`src/rtl/load_store_unit.sv`:
```
// RV32I load/store unit in front of a word-addressed synchronous RAM.
// Sub-word stores are read-modify-write; loads extract and extend the addressed lane.
module load_store_unit (
  input  logic        clk_i,
  input  logic        rst_ni,
  input  logic        req_valid_i,
  output logic        req_ready_o,
  input  logic        req_we_i,
  input  logic [2:0]  req_funct3_i,
  input  logic [31:0] req_addr_i,
  input  logic [31:0] req_wdata_i,
  output logic        resp_valid_o,
  output logic [31:0] resp_rdata_o,
  output logic        resp_err_o,
  output logic        mem_we_o,
  output logic [31:0] mem_addr_o,
  output logic [31:0] mem_wdata_o,
  input  logic [31:0] mem_rdata_i
);

  typedef enum logic [2:0] {StIdle, StRd, StCapture, StWr, StResp} state_e;

  state_e      state_q, state_d;
  logic        we_q, we_d;
  logic [2:0]  funct3_q, funct3_d;
  logic [31:0] addr_q, addr_d;
  logic [31:0] wdata_q, wdata_d;
  logic [31:0] rdata_q, rdata_d;
  logic        err_q, err_d;

  logic        req_illegal;
  logic [4:0]  shamt;
  logic [31:0] rd_shift;
  logic [31:0] load_ext;
  logic [31:0] lane_mask;
  logic [31:0] merged;

  always_comb begin
    req_illegal = 1'b0;
    case (req_funct3_i)
      3'b000:  req_illegal = 1'b0;
      3'b001:  req_illegal = req_addr_i[0];
      3'b010:  req_illegal = |req_addr_i[1:0];
      3'b100:  req_illegal = req_we_i;
      3'b101:  req_illegal = req_we_i | req_addr_i[0];
      default: req_illegal = 1'b1;
    endcase
  end

  // Halfword accesses are aligned, so the byte shift also selects the halfword lane.
  assign shamt    = {addr_q[1:0], 3'b000};
  assign rd_shift = mem_rdata_i >> shamt;

  always_comb begin
    load_ext = mem_rdata_i;
    case (funct3_q)
      3'b000:  load_ext = {{24{rd_shift[7]}}, rd_shift[7:0]};
      3'b001:  load_ext = {{16{rd_shift[15]}}, rd_shift[15:0]};
      3'b100:  load_ext = {24'h0, rd_shift[7:0]};
      3'b101:  load_ext = {16'h0, rd_shift[15:0]};
      default: load_ext = mem_rdata_i;
    endcase
  end

  assign lane_mask = (funct3_q[0] ? 32'h0000_ffff : 32'h0000_00ff) << shamt;
  assign merged    = (mem_rdata_i & ~lane_mask) | ((wdata_q << shamt) & lane_mask);

  always_comb begin
    state_d  = state_q;
    we_d     = we_q;
    funct3_d = funct3_q;
    addr_d   = addr_q;
    wdata_d  = wdata_q;
    rdata_d  = rdata_q;
    err_d    = err_q;
    unique case (state_q)
      StIdle: begin
        if (req_valid_i) begin
          we_d     = req_we_i;
          funct3_d = req_funct3_i;
          addr_d   = req_addr_i;
          wdata_d  = req_wdata_i;
          err_d    = req_illegal;
          if (req_illegal) begin
            rdata_d = '0;
            state_d = StResp;
          end else if (req_we_i && req_funct3_i == 3'b010) begin
            state_d = StWr;
          end else begin
            state_d = StRd;
          end
        end
      end
      StRd: state_d = StCapture;
      StCapture: begin
        // The merged word replaces the store data so WR always writes wdata_q.
        if (we_q) begin
          wdata_d = merged;
          state_d = StWr;
        end else begin
          rdata_d = load_ext;
          state_d = StResp;
        end
      end
      StWr: begin
        rdata_d = '0;
        state_d = StResp;
      end
      StResp:  state_d = StIdle;
      default: state_d = StIdle;
    endcase
  end

  always_ff @(posedge clk_i or negedge rst_ni) begin
    if (!rst_ni) begin
      state_q  <= StIdle;
      we_q     <= 1'b0;
      funct3_q <= 3'b000;
      addr_q   <= '0;
      wdata_q  <= '0;
      rdata_q  <= '0;
      err_q    <= 1'b0;
    end else begin
      state_q  <= state_d;
      we_q     <= we_d;
      funct3_q <= funct3_d;
      addr_q   <= addr_d;
      wdata_q  <= wdata_d;
      rdata_q  <= rdata_d;
      err_q    <= err_d;
    end
  end

  assign req_ready_o  = (state_q == StIdle);
  assign resp_valid_o = (state_q == StResp);
  assign resp_rdata_o = rdata_q;
  assign resp_err_o   = err_q;
  assign mem_we_o     = (state_q == StWr);
  assign mem_addr_o   = {2'b00, addr_q[31:2]};
  assign mem_wdata_o  = wdata_q;

endmodule

```
`config.mk`:
```
export PLATFORM = asap7
export DESIGN_NAME = load_store_unit
export DESIGN_NICKNAME = d
export VERILOG_FILES = /design/src/rtl/load_store_unit.sv
export SDC_FILE = /design/constraint.sdc
export NUM_CORES = 1
export LEC_CHECK = 0
export ABC_AREA = 1
export BUFFER_PORTS_ARGS = -buffer_cell BUFx2_ASAP7_75t_R
export CORE_AREA = 1.5 1.5 18.7 18.9
export CORNER = WC
export CTS_BUF_LIST = BUFx8_ASAP7_75t_R
export DETAILED_ROUTE_END_ITERATION = 6
export DIE_AREA = 0 0 20.2 20.4
export HOLD_SLACK_MARGIN = 5.0
export SETUP_SLACK_MARGIN = 30.0
export SLEW_MARGIN = 10
export SYNTH_ARGS = -nofsm -noshare
export SYNTH_HDL_FRONTEND = slang
export SYNTH_SLANG_ARGS = --single-unit
export TNS_END_PERCENT = 30
```
`constraint.sdc`:
```
# times in ps, capacitances in fF
create_clock -name clk_i -period 810 [get_ports clk_i]
set_clock_uncertainty 15 [all_clocks]
set_input_delay 162 -clock clk_i [delete_from_list [all_inputs] [get_ports clk_i]]
set_output_delay 162 -clock clk_i [all_outputs]
set_load 0.5 [all_outputs]
```
==> run summary, run 1 <==
SYNTHESIS
-------------------------------------------------------------------------------
Syn Area/Cell                                                        0.1264 um2
Sequential area share after synthesis                                    36.79%
Synthesized cell area                                                 107.2 um2
#FFs+latches synth                                                          104
Cell accounting for the most synthesized area                      DFFASRHQNx1_ASAP7_75t_R
Number of instances in the synthesized netlist                              848
Ranking of synthesized cells by area                               DFFASRHQNx1_ASAP7_75t_R 37%, OAI21x1_ASAP7_75t_R 12%, AOI21x1_ASAP7_75t_R 8.5%
Warnings from Yosys                                                           1
Proportion of netlist area held by the largest area contributor          36.79%
Count of unique library cells instantiated by Yosys                          29

FLOORPLANNING
-------------------------------------------------------------------------------
Area of the core                                                      296.7 um2
I/O pin total                                                               203
Number of placement rows                                                     64
Width of the chip                                                      20.20 um
Effective utilization at floorplan                                       36.11%
Height of the die                                                      20.40 um
Overall die area                                                      412.1 um2

CTS
-------------------------------------------------------------------------------
CTS tree                                                                   done
Clock transition at the registers of the reported paths                   33 ps
Total of hold buffers inserted after clock tree synthesis                     0
Post-CTS setup-driven buffer insertion count                                  0
Cell at the root of the clock tree                                 BUFx8_ASAP7_75t_R
CTS HTree Levels                                                              3
Number of clock sinks seen by CTS                                           104
Clk Latency, worst-skew pair                                              80 ps
Number of CTS-inserted buffers                                                9
Post-cts repair resize count                                                  0
Maximum number of buffers from clock root to sink                             2

ROUTE
-------------------------------------------------------------------------------
Routed wire length                                                      2852 um
M3 wire length                                                          1266 um
DRC errors left                                                               0
Router iterations before antenna repair                                       4
Wl on M2                                                                1105 um
Routed wirelength normalized by instance count                         2.338 um
Post-detailed-route count of antenna-violating nets                           0
Routed via count                                                           8079
Number of DRC markers after the initial detailed-route iteration            242
M4 routed wirelength                                                     348 um
Vias per std cell                                                         6.622

GLOBAL ROUTING
-------------------------------------------------------------------------------
Wire length of the first global-routing pass                            4318 um
Via count of the first global-routing pass                                 7519
Final global-route overflow total                                             0
Total routing resource utilization after global routing                  8.400%
Pin count of the biggest net entering global routing                         60

FINISH
-------------------------------------------------------------------------------
Layout cell share with drive strength beyond 1                           26.56%
Share of the core filled with cells in the final layout                  42.64%
Growth of design area from synthesis to finish                           18.08%
Count of inserted antenna diode cells                                         0
Layout net count                                                           1190
Number of filler cells placed in the layout                                1622

WORST SETUP PATH
-------------------------------------------------------------------------------
Slowest stage cell on the critical path                            DFFASRHQNx1_ASAP7_75t_R
Stage delay of the slowest cell on the critical path                     119 ps
Data required time of the critical path                                  633 ps
Ordered list of cells on the worst path                            INVx1 > NOR2x1 > BUFx2 > BUFx2
Worst endpoint data arrival time                                         513 ps
FF-to-FF Start                                                       state_q[0]
Critical path class                                                     reg2out
Capturing element type of the critical path                          output pin
Number of cell instances on the worst register-to-register path               6
Startpoint types                                                      flip-flop
Register-to-register setup slack                                         197 ps
Most prevalent standard cell on the critical path                  BUFx2_ASAP7_75t_R
Launching instance or port of the critical path                      state_q[1]
Number of cells on the critical path                                          4
Kind of cell adding the most delay to the critical path            buffers and inverters
Worst r2r dst                                                      mem_wdata_o[23]
Top fanout value on the critical path                                        27
Crit path buffers/inverters                                                   3

PWR
-------------------------------------------------------------------------------
Flop pwr share                                                            28.3%
Net switching power figure                                             332.0 uW
Internal power summed over all cells                                   382.8 uW
Switching share of total power                                           46.36%
Ratio of total power to cell area                                   5658 nW/um2
Share of power burned in the clock network                                11.0%
Leakage power                                                           1201 nW
Combinational share of power                                              60.6%
IR Drop Worst-Case VDD                                                 1.537 mV

STA
-------------------------------------------------------------------------------
Post-route minimum period                                              690.5 ps
Fin Setup TNS                                                              0 ps
Worst max-slew margin expressed relative to the limit                    17.65%
Setup repair after global routing missed its margin                       false
Final-layout worst hold slack                                          66.20 ps
Max Freq                                                               1448 MHz
Slew Viols, Final                                                             0
Final critical-path share of the clock period                            85.24%
Setup-violating endpoint count in the final report                            0
Slew at the pin with the worst max-slew slack                          263.5 ps
Final-report hold violation count                                             0

PLACED DESIGN
-------------------------------------------------------------------------------
Number of buffers added on ports                                            200
Final weighted congestion in routability-driven placement                0.5868
DPL Wire Length                                                         2238 um

RUN
-------------------------------------------------------------------------------
Max-cap violations                                                            0

WORST HOLD PATH
-------------------------------------------------------------------------------
Worst Hold Path EP                                                   resp_err_o
Class of the worst hold path                                            reg2reg
HP Start                                                             resp_err_o
Number of instances on the worst hold path                                    1

RUN STATUS
-------------------------------------------------------------------------------
Run status                                                         finished, final reports clean

-- power groups by stage --
stage	clock network [mW]	logic [mW]	registers [mW]
6_report	0.0791	0.434	0.203
5_1_grt	0.0839	0.461	0.205
4_1_cts	0.0808	0.438	0.203
3_5_place_dp	0	0.436	0.206
3_3_place_gp	0	0.435	0.205
2_1_floorplan	0	0.367	0.201
-- kinds of logic after synthesis --
logic type	share of synthesized area (%)
AND/OR/NAND/NOR	21.65
other	0.08163
AO/OA/AOI/OAI	29.22
buffers and inverters	12.26
flip-flops	36.79
-- metal layers --
layer  GRT usage, %  share of wire (%)
M2            18.80                 39
M6                0                  0
M7                0                  0
M4            4.498                 12
M3            15.55                 44
M5            2.522                4.6
-- worst reg2reg max path: cells and delay by family, from the launching register on --
family | cells | stage delay, ps
simple gates | 2 | 132
buf+inv | 2 | 263
compound gates | 2 | 51
flops | 1 | 125
-- stage by stage --
step	cell area, um2	instances	setup WS (ps)	power, mW
after global placement	123.9	1204	192.8	0.6403
after detailed placement	123.9	1204	188.6	0.6423
after global routing	126.5	1220	100.2	0.7508
after CTS	126.5	1220	119.4	0.7218
after floorplan	111.7	952	341.3	0.5678
final	126.5	1220	119.5	0.7160
-- layout by cell type, fill, tap and decap left out, drive strengths merged --
| cell type | n |
|---|---|
| AND2 | 20 |
| AND3 | 35 |
| AO21 | 74 |
| AO22 | 7 |
| AOI21 | 78 |
| AOI22 | 2 |
| BUF | 222 |
| CKINVDC | 2 |
| DFFASRHQN | 104 |
| INV | 137 |
| NAND2 | 57 |
| NAND3 | 8 |
| NOR2 | 80 |
| NOR3 | 24 |
| OA21 | 19 |
| OAI21 | 108 |
| OR2 | 7 |
| OR3 | 1 |
| OR4 | 1 |
| TIEHI | 104 |
| TIELO | 2 |
-- area by class of cell --
| cell class | count | area (um2) | share of cell area, % |
|---|---|---|---|
| clock inverters | 7 | 1.064 | 0.8411 |
| repair buffers | 213 | 15.66 | 12.37 |
| multi-input cells | 521 | 54.51 | 43.08 |
| inverters | 132 | 5.934 | 4.689 |
| tie cells | 106 | 4.636 | 3.664 |
| clock buffers | 9 | 1.575 | 1.244 |
| well taps | 128 | 3.732 | 2.950 |
| flip-flops and latches | 104 | 39.42 | 31.16 |
-- registers in the layout (all words and copies together), names as in the netlist --
name / flops
we_q: 1
addr_q: 32
resp_rdata_o: 32
mem_wdata_o: 32
resp_err_o: 1
funct3_q: 3
state_q: 3
-- worst max-delay path by stage --
stage / to
floorplan: mem_wdata_o[6]
global placement: mem_wdata_o[20]
detailed placement: mem_wdata_o[20]
CTS: req_ready_o
global route: req_ready_o
finish: req_ready_o
-- cell usage after synthesis --
master,count
AOI22x1_ASAP7_75t_R,2
AND3x1_ASAP7_75t_R,35
NAND3x1_ASAP7_75t_R,8
NAND2x2_ASAP7_75t_R,5
OA21x2_ASAP7_75t_R,19
NOR2x1_ASAP7_75t_R,77
OR3x1_ASAP7_75t_R,1
NOR2x2_ASAP7_75t_R,3
INVx5_ASAP7_75t_R,1
INVx3_ASAP7_75t_R,1
AND2x2_ASAP7_75t_R,20
AO22x1_ASAP7_75t_R,7
OAI21x1_ASAP7_75t_R,108
OR4x1_ASAP7_75t_R,1
BUFx4f_ASAP7_75t_R,1
BUFx3_ASAP7_75t_R,14
NAND2x1_ASAP7_75t_R,52
DFFASRHQNx1_ASAP7_75t_R,104
NOR3x1_ASAP7_75t_R,24
AOI21x1_ASAP7_75t_R,78
INVx1_ASAP7_75t_R,127
BUFx2_ASAP7_75t_R,68
AO21x1_ASAP7_75t_R,74
BUFx6f_ASAP7_75t_R,5
TIELOx1_ASAP7_75t_R,1
TIEHIx1_ASAP7_75t_R,1
OR2x2_ASAP7_75t_R,7
BUFx10_ASAP7_75t_R,1
INVx2_ASAP7_75t_R,3
Power figures use the tool's default switching activity.
==> run 2: changes to the inputs <==
clock period = 670 ps   (was 810 ps; I/O delays follow)
==> run 2 against run 1 <==
  * Routed wire length grew 1.3%
  * Register-to-register slack lost 110 ps
  * Sequential share of layout area shrank 0.27 points
  * Utilization grew 0.38 points
  * Sequential cell count is the same
  * Hold slack lost 1.1 ps
  * Critical path type unchanged
==> run summary, run 2 (synthesis gave the netlist of run 1 again) <==
ROUTE
-------------------------------------------------------------------------------------
Routed wirelength normalized by instance count                               2.350 um
Routed via count                                                                 8070
Number of DRC markers after the initial detailed-route iteration                  127
DRC errors left                                                                     0
M4 routed wirelength                                                           374 um
Vias per std cell                                                               6.566
Router iterations before antenna repair                                             3
Routed wire length                                                            2888 um
Wl on M2                                                                      1103 um
Post-detailed-route count of antenna-violating nets                                 0
M3 wire length                                                                1272 um

CTS
-------------------------------------------------------------------------------------
Clk Latency, worst-skew pair                                                    82 ps
Post-cts repair resize count                                                        0
Clock transition at the registers of the reported paths                         32 ps
Total of hold buffers inserted after clock tree synthesis                           0
Number of CTS-inserted buffers                                                      9
Post-CTS setup-driven buffer insertion count                                        0
CTS HTree Levels                                                                    3
Maximum number of buffers from clock root to sink                                   2
Cell at the root of the clock tree                                       BUFx8_ASAP7_75t_R
Number of clock sinks seen by CTS                                                 104
CTS tree                                                                         done

WORST SETUP PATH
-------------------------------------------------------------------------------------
Top fanout value on the critical path                                              37
Worst endpoint data arrival time                                               460 ps
Startpoint types                                                            flip-flop
Critical path class                                                           reg2out
Capturing element type of the critical path                                output pin
Data required time of the critical path                                        521 ps

PLACED DESIGN
-------------------------------------------------------------------------------------
DPL Wire Length                                                               2264 um
Number of buffers added on ports                                                  200
Final weighted congestion in routability-driven placement                      0.5845
Area after detailed placement                                               124.7 um2
Number of placed instances, taps included                                        1213

RUN STATUS
-------------------------------------------------------------------------------------
Run status                                                               finished, final reports clean

STA
-------------------------------------------------------------------------------------
Setup-violating endpoint count in the final report                                  0
Post-route minimum period                                                    609.3 ps
Slew at the pin with the worst max-slew slack                                213.7 ps
Final-layout worst hold slack                                                65.11 ps
Fin Setup TNS                                                                    0 ps
Max Freq                                                                     1641 MHz
Final-report hold violation count                                                   0
Setup repair after global routing missed its margin                             false
Worst max-slew margin expressed relative to the limit                          33.22%
Final critical-path share of the clock period                                  90.94%
Slew Viols, Final                                                                   0

PWR
-------------------------------------------------------------------------------------
Leakage power                                                                 1220 nW
IR Drop Worst-Case VDD                                                       2.020 mV
Ratio of total power to cell area                                         6856 nW/um2

FINISH
-------------------------------------------------------------------------------------
Layout net count                                                                 1199
Multi-input combinational cell area                                         54.51 um2
Count of inserted antenna diode cells                                               0
Final Instance Count excl. Fillers                                               1229
Cell area after layout                                                      127.7 um2
Seq. cell area                                                              39.42 um2
Leading cell types in the layout, fill and taps excluded                 215 x BUFx2_ASAP7_75t_R, 125 x INVx1_ASAP7_75t_R, 108 x OAI21x1_ASAP7_75t_R, 104 x DFFASRHQNx1_ASAP7_75t_R, 104 x TIEHIx1_ASAP7_75t_R
Layout cell share with drive strength beyond 1                                 27.16%
Number of filler cells placed in the layout                                      1618
Growth of design area from synthesis to finish                                 19.13%
Most frequent standard cell in the layout excluding fill and tap cells   BUFx2_ASAP7_75t_R

FLOORPLANNING
-------------------------------------------------------------------------------------
Width of the chip                                                            20.20 um
Area of the core                                                            296.7 um2
Number of placement rows                                                           64
Effective utilization at floorplan                                             36.11%
I/O pin total                                                                     203
Overall die area                                                            412.1 um2
Height of the die                                                            20.40 um

WORST HOLD PATH
-------------------------------------------------------------------------------------
Class of the worst hold path                                                   in2reg

GLOBAL ROUTING
-------------------------------------------------------------------------------------
Wire length of the first global-routing pass                                  4247 um
Via count of the first global-routing pass                                       7124
Pin count of the biggest net entering global routing                               45
Total routing resource utilization after global routing                        8.364%
Final global-route overflow total                                                   0

RUN
-------------------------------------------------------------------------------------
Max-cap violations                                                                  0

[run 2: changes by cell type in the layout (fill, tap and decap cells not counted), moves of 2 or more]
cell                change
BUFx6f_ASAP7_75t_R      +2
INVx4_ASAP7_75t_R       -2
BUFx2_ASAP7_75t_R       +6
BUFx3_ASAP7_75t_R       +3
BUFx5_ASAP7_75t_R       -2
INVx5_ASAP7_75t_R       +2
[run 2: path summary, 6_finish.rpt]
kind,from,end,slack [ps],cells after the start
worst max-delay path,state_q[1],req_ready_o,61,4
worst min-delay path,req_wdata_i[26],mem_wdata_o[26],65,3
worst max register to register,state_q[1],resp_rdata_o[6],83,7
worst min register to register,resp_err_o,resp_err_o,67,1
max in group asynchronous,rst_ni,resp_rdata_o[1],411,2
min in group asynchronous,rst_ni,mem_wdata_o[30],66,1
[run 2: area by class of cell]
type                    instances  area share, %
flip-flops and latches        104          30.88
clock inverters                 7          1.119
clock buffers                   9          1.233
repair buffers                222          12.86
tie cells                     106          3.632
inverters                     132          4.648
multi-input cells             521          42.70
well taps                     128          2.924
[run 2: layer usage]
metal / part of all wire, % / track usage (%) / up-vias
M7: 0 / 0 / -
M4: 13 / 4.705 / 100
M3: 44 / 15.13 / 486
M2: 38 / 18.91 / 4403
M6: 0 / 0 / 0
M5: 4.7 / 2.542 / 0
M1: - / - / 3081
[run 2: critical path: stages, from the launching register on]
cell	delay, ps
DFFASRHQNx1_ASAP7_75t_R	117
INVx1_ASAP7_75t_R	43
NOR2x1_ASAP7_75t_R	30
BUFx2_ASAP7_75t_R	116
BUFx2_ASAP7_75t_R	64
[run 2: power breakdown]
part / internal, mW / switching [mW]
combinational: 0.206 / 0.321
sequential: 0.218 / 0.0273
clock: 0.0426 / 0.0593
total: 0.466 / 0.408
[run 2: stage by stage]
| step | setup slack [ps] | total power, mW | utilization, % |
|---|---|---|---|
| 5_1_grt | 38.45 | 0.9153 | 43.02 |
| 3_3_place_gp | 91.45 | 0.7781 | 42.01 |
| 3_5_place_dp | 86.61 | 0.7799 | 42.01 |
| 6_report | 60.70 | 0.8753 | 43.02 |
| 4_1_cts | 60.85 | 0.8816 | 43.02 |
| 2_1_floorplan | 222.4 | 0.6863 | - |
==> run 3: changes to the inputs <==
clock period = 540 ps   (was 670 ps; I/O delays follow)
==> run 3 against run 2 <==
  * Combinational power increased by 27%
  * Non-clock buffer count increased by 12
  * Utilization increased by 0.51 points
  * Sequential power increased by 22%
  * Setup slack got worse by 17 ps
  * Sequential cell count unchanged
  * Clock power increased by 28%
  * Cell count increased by 0.98%
  * Power increased by 26%
  * Routed wire length increased by 0.21%
  * Die area unchanged
  * Final area increased by 1.2%
  * Largest power group unchanged
==> run summary, run 3 (synthesis gave the netlist of run 1 again) <==
FINISH
-------------------------------------------------------------------------------------
Growth of design area from synthesis to finish                                 20.54%
Most frequent standard cell in the layout excluding fill and tap cells   BUFx2_ASAP7_75t_R
Count of inserted antenna diode cells                                               0
Layout cell share with drive strength beyond 1                                 27.94%
Layout net count                                                                 1211
Leading cell types in the layout, fill and taps excluded                 220 x BUFx2_ASAP7_75t_R, 125 x INVx1_ASAP7_75t_R, 108 x OAI21x1_ASAP7_75t_R, 104 x DFFASRHQNx1_ASAP7_75t_R, 104 x TIEHIx1_ASAP7_75t_R
Cell area after layout                                                      129.2 um2

ROUTE
-------------------------------------------------------------------------------------
Wl on M2                                                                      1138 um
M4 routed wirelength                                                           350 um
Post-detailed-route count of antenna-violating nets                                 0
Routed wire length                                                            2894 um
Vias per std cell                                                               6.638
M3 wire length                                                                1285 um
DRC errors left                                                                     0
Routed via count                                                                 8238
Number of DRC markers after the initial detailed-route iteration                  264
Routed wirelength normalized by instance count                               2.332 um
Router iterations before antenna repair                                             4

PLACED DESIGN
-------------------------------------------------------------------------------------
Area after detailed placement                                               125.1 um2
Number of buffers added on ports                                                  200
DPL Wire Length                                                               2250 um
Final weighted congestion in routability-driven placement                      0.5962

STA
-------------------------------------------------------------------------------------
Setup-violating endpoint count in the final report                                  0
Final-layout worst hold slack                                                38.14 ps
Slew Viols, Final                                                                   0
Final-report hold violation count                                                   0
Fin Setup TNS                                                                    0 ps
Final critical-path share of the clock period                                  91.84%
Post-route minimum period                                                    495.9 ps
Setup repair after global routing missed its margin                             false
Worst max-slew margin expressed relative to the limit                          34.43%
Slew at the pin with the worst max-slew slack                                209.8 ps
Max Freq                                                                     2016 MHz

WORST SETUP PATH
-------------------------------------------------------------------------------------
Slowest stage cell on the critical path                                  DFFASRHQNx1_ASAP7_75t_R
Kind of cell adding the most delay to the critical path                    flip-flops
Worst endpoint data arrival time                                               373 ps
Startpoint types                                                            flip-flop
Top fanout value on the critical path                                              37
Stage delay of the slowest cell on the critical path                           112 ps
Capturing element type of the critical path                                output pin
Ordered list of cells on the worst path                                  NAND2x2 > NOR2x1 > BUFx10 > BUFx2
Register-to-register setup slack                                                65 ps
Crit path buffers/inverters                                                         2
Critical path class                                                           reg2out
Data required time of the critical path                                        417 ps

PWR
-------------------------------------------------------------------------------------
Switching share of total power                                                 46.44%
Combinational share of power                                                    61.0%
Ratio of total power to cell area                                         8526 nW/um2
Share of power burned in the clock network                                      11.9%
IR Drop Worst-Case VDD                                                       2.302 mV
Leakage power                                                                 1252 nW
Net switching power figure                                                   511.5 uW
Internal power summed over all cells                                         588.7 uW
Flop pwr share                                                                  27.2%

CTS
-------------------------------------------------------------------------------------
Number of clock sinks seen by CTS                                                 104
Clk Latency, worst-skew pair                                                    83 ps
Maximum number of buffers from clock root to sink                                   2
Total of hold buffers inserted after clock tree synthesis                           0
Clock transition at the registers of the reported paths                         34 ps
CTS HTree Levels                                                                    3
Number of CTS-inserted buffers                                                      9
Cell at the root of the clock tree                                       BUFx8_ASAP7_75t_R
CTS tree                                                                         done

FLOORPLANNING
-------------------------------------------------------------------------------------
I/O pin total                                                                     203
Width of the chip                                                            20.20 um
Area of the core                                                            296.7 um2
Height of the die                                                            20.40 um
Number of placement rows                                                           64
Overall die area                                                            412.1 um2
Effective utilization at floorplan                                             36.11%

GLOBAL ROUTING
-------------------------------------------------------------------------------------
Total routing resource utilization after global routing                        8.419%
Final global-route overflow total                                                   0
Via count of the first global-routing pass                                       7315
Wire length of the first global-routing pass                                  4298 um
Pin count of the biggest net entering global routing                               51

RUN STATUS
-------------------------------------------------------------------------------------
Run status                                                               finished, final reports clean

RUN
-------------------------------------------------------------------------------------
Max-cap violations                                                                  0

WORST HOLD PATH
-------------------------------------------------------------------------------------
Class of the worst hold path                                                   in2reg

## run 3: changes by cell type in the layout (fill, tap and decap cells not counted), sizes merged
cell / change
INV: -1
CKINVDC: +1
BUF: +12
## run 3: area by class of cell
class                      instances  area [um2]
sequential                       104       39.42
tie                              106       4.636
fill                            1588       167.6
tap                              128       3.732
clock buffer                       9       1.575
timing repair buffer             234       17.71
inverter                         132       5.934
clock inverter                     7       1.648
multi-input combinational        521       54.51
## run 3: worst reg2reg max path, stage delays in order (launching register included)
cell,delay (ps)
DFFASRHQNx1_ASAP7_75t_R,105
NAND2x2_ASAP7_75t_R,29
NOR2x1_ASAP7_75t_R,30
BUFx10_ASAP7_75t_R,49
OAI21x1_ASAP7_75t_R,64
INVx5_ASAP7_75t_R,52
NOR2x2_ASAP7_75t_R,67
OAI21x1_ASAP7_75t_R,31
## run 3: repair_timing
action	in CTS	in global routing
hold endpoints to repair	0	0
gates cloned	0	0
endpoints found under the setup margin	6	10
resized for setup	0	3
pin swaps	0	2
setup buffers	3	7
## run 3: path summary, 6_finish.rpt
check,startpoint,endpoint,depth (start not counted)
min reg2reg,resp_rdata_o[3],resp_rdata_o[3],1
min in group asynchronous,rst_ni,mem_wdata_o[17],1
min,req_wdata_i[17],mem_wdata_o[17],3
max in group asynchronous,rst_ni,state_q[0],2
max reg2reg,state_q[2],resp_rdata_o[6],7
max,state_q[2],req_ready_o,4
## run 3: power by group through the flow
stage | clock network, mW | registers (mW) | logic [mW]
finish | 0.131 | 0.299 | 0.672
global route | 0.138 | 0.302 | 0.712
global placement | 0 | 0.305 | 0.662
CTS | 0.132 | 0.299 | 0.669
detailed placement | 0 | 0.305 | 0.665
floorplan | 0 | 0.301 | 0.550
## run 3: per-stage QoR
step	utilization (%)	power, mW	std cells	worst slack (ps)
2_1_floorplan	-	0.8512	952	92.38
3_3_place_gp	42.17	0.9661	1215	41.80
3_5_place_dp	42.17	0.9695	1215	32.50
4_1_cts	43.33	1.101	1234	33.11
5_1_grt	43.53	1.153	1241	30.34
6_report	43.53	1.101	1241	44.07
## run 3: routing by layer
| layer | global-route usage [%] | share of wire, % |
|---|---|---|
| M6 | 0 | 0 |
| M4 | 4.141 | 12 |
| M7 | 0 | 0 |
| M3 | 15.19 | 44 |
| M5 | 2.097 | 4.1 |
| M2 | 20.02 | 39 |
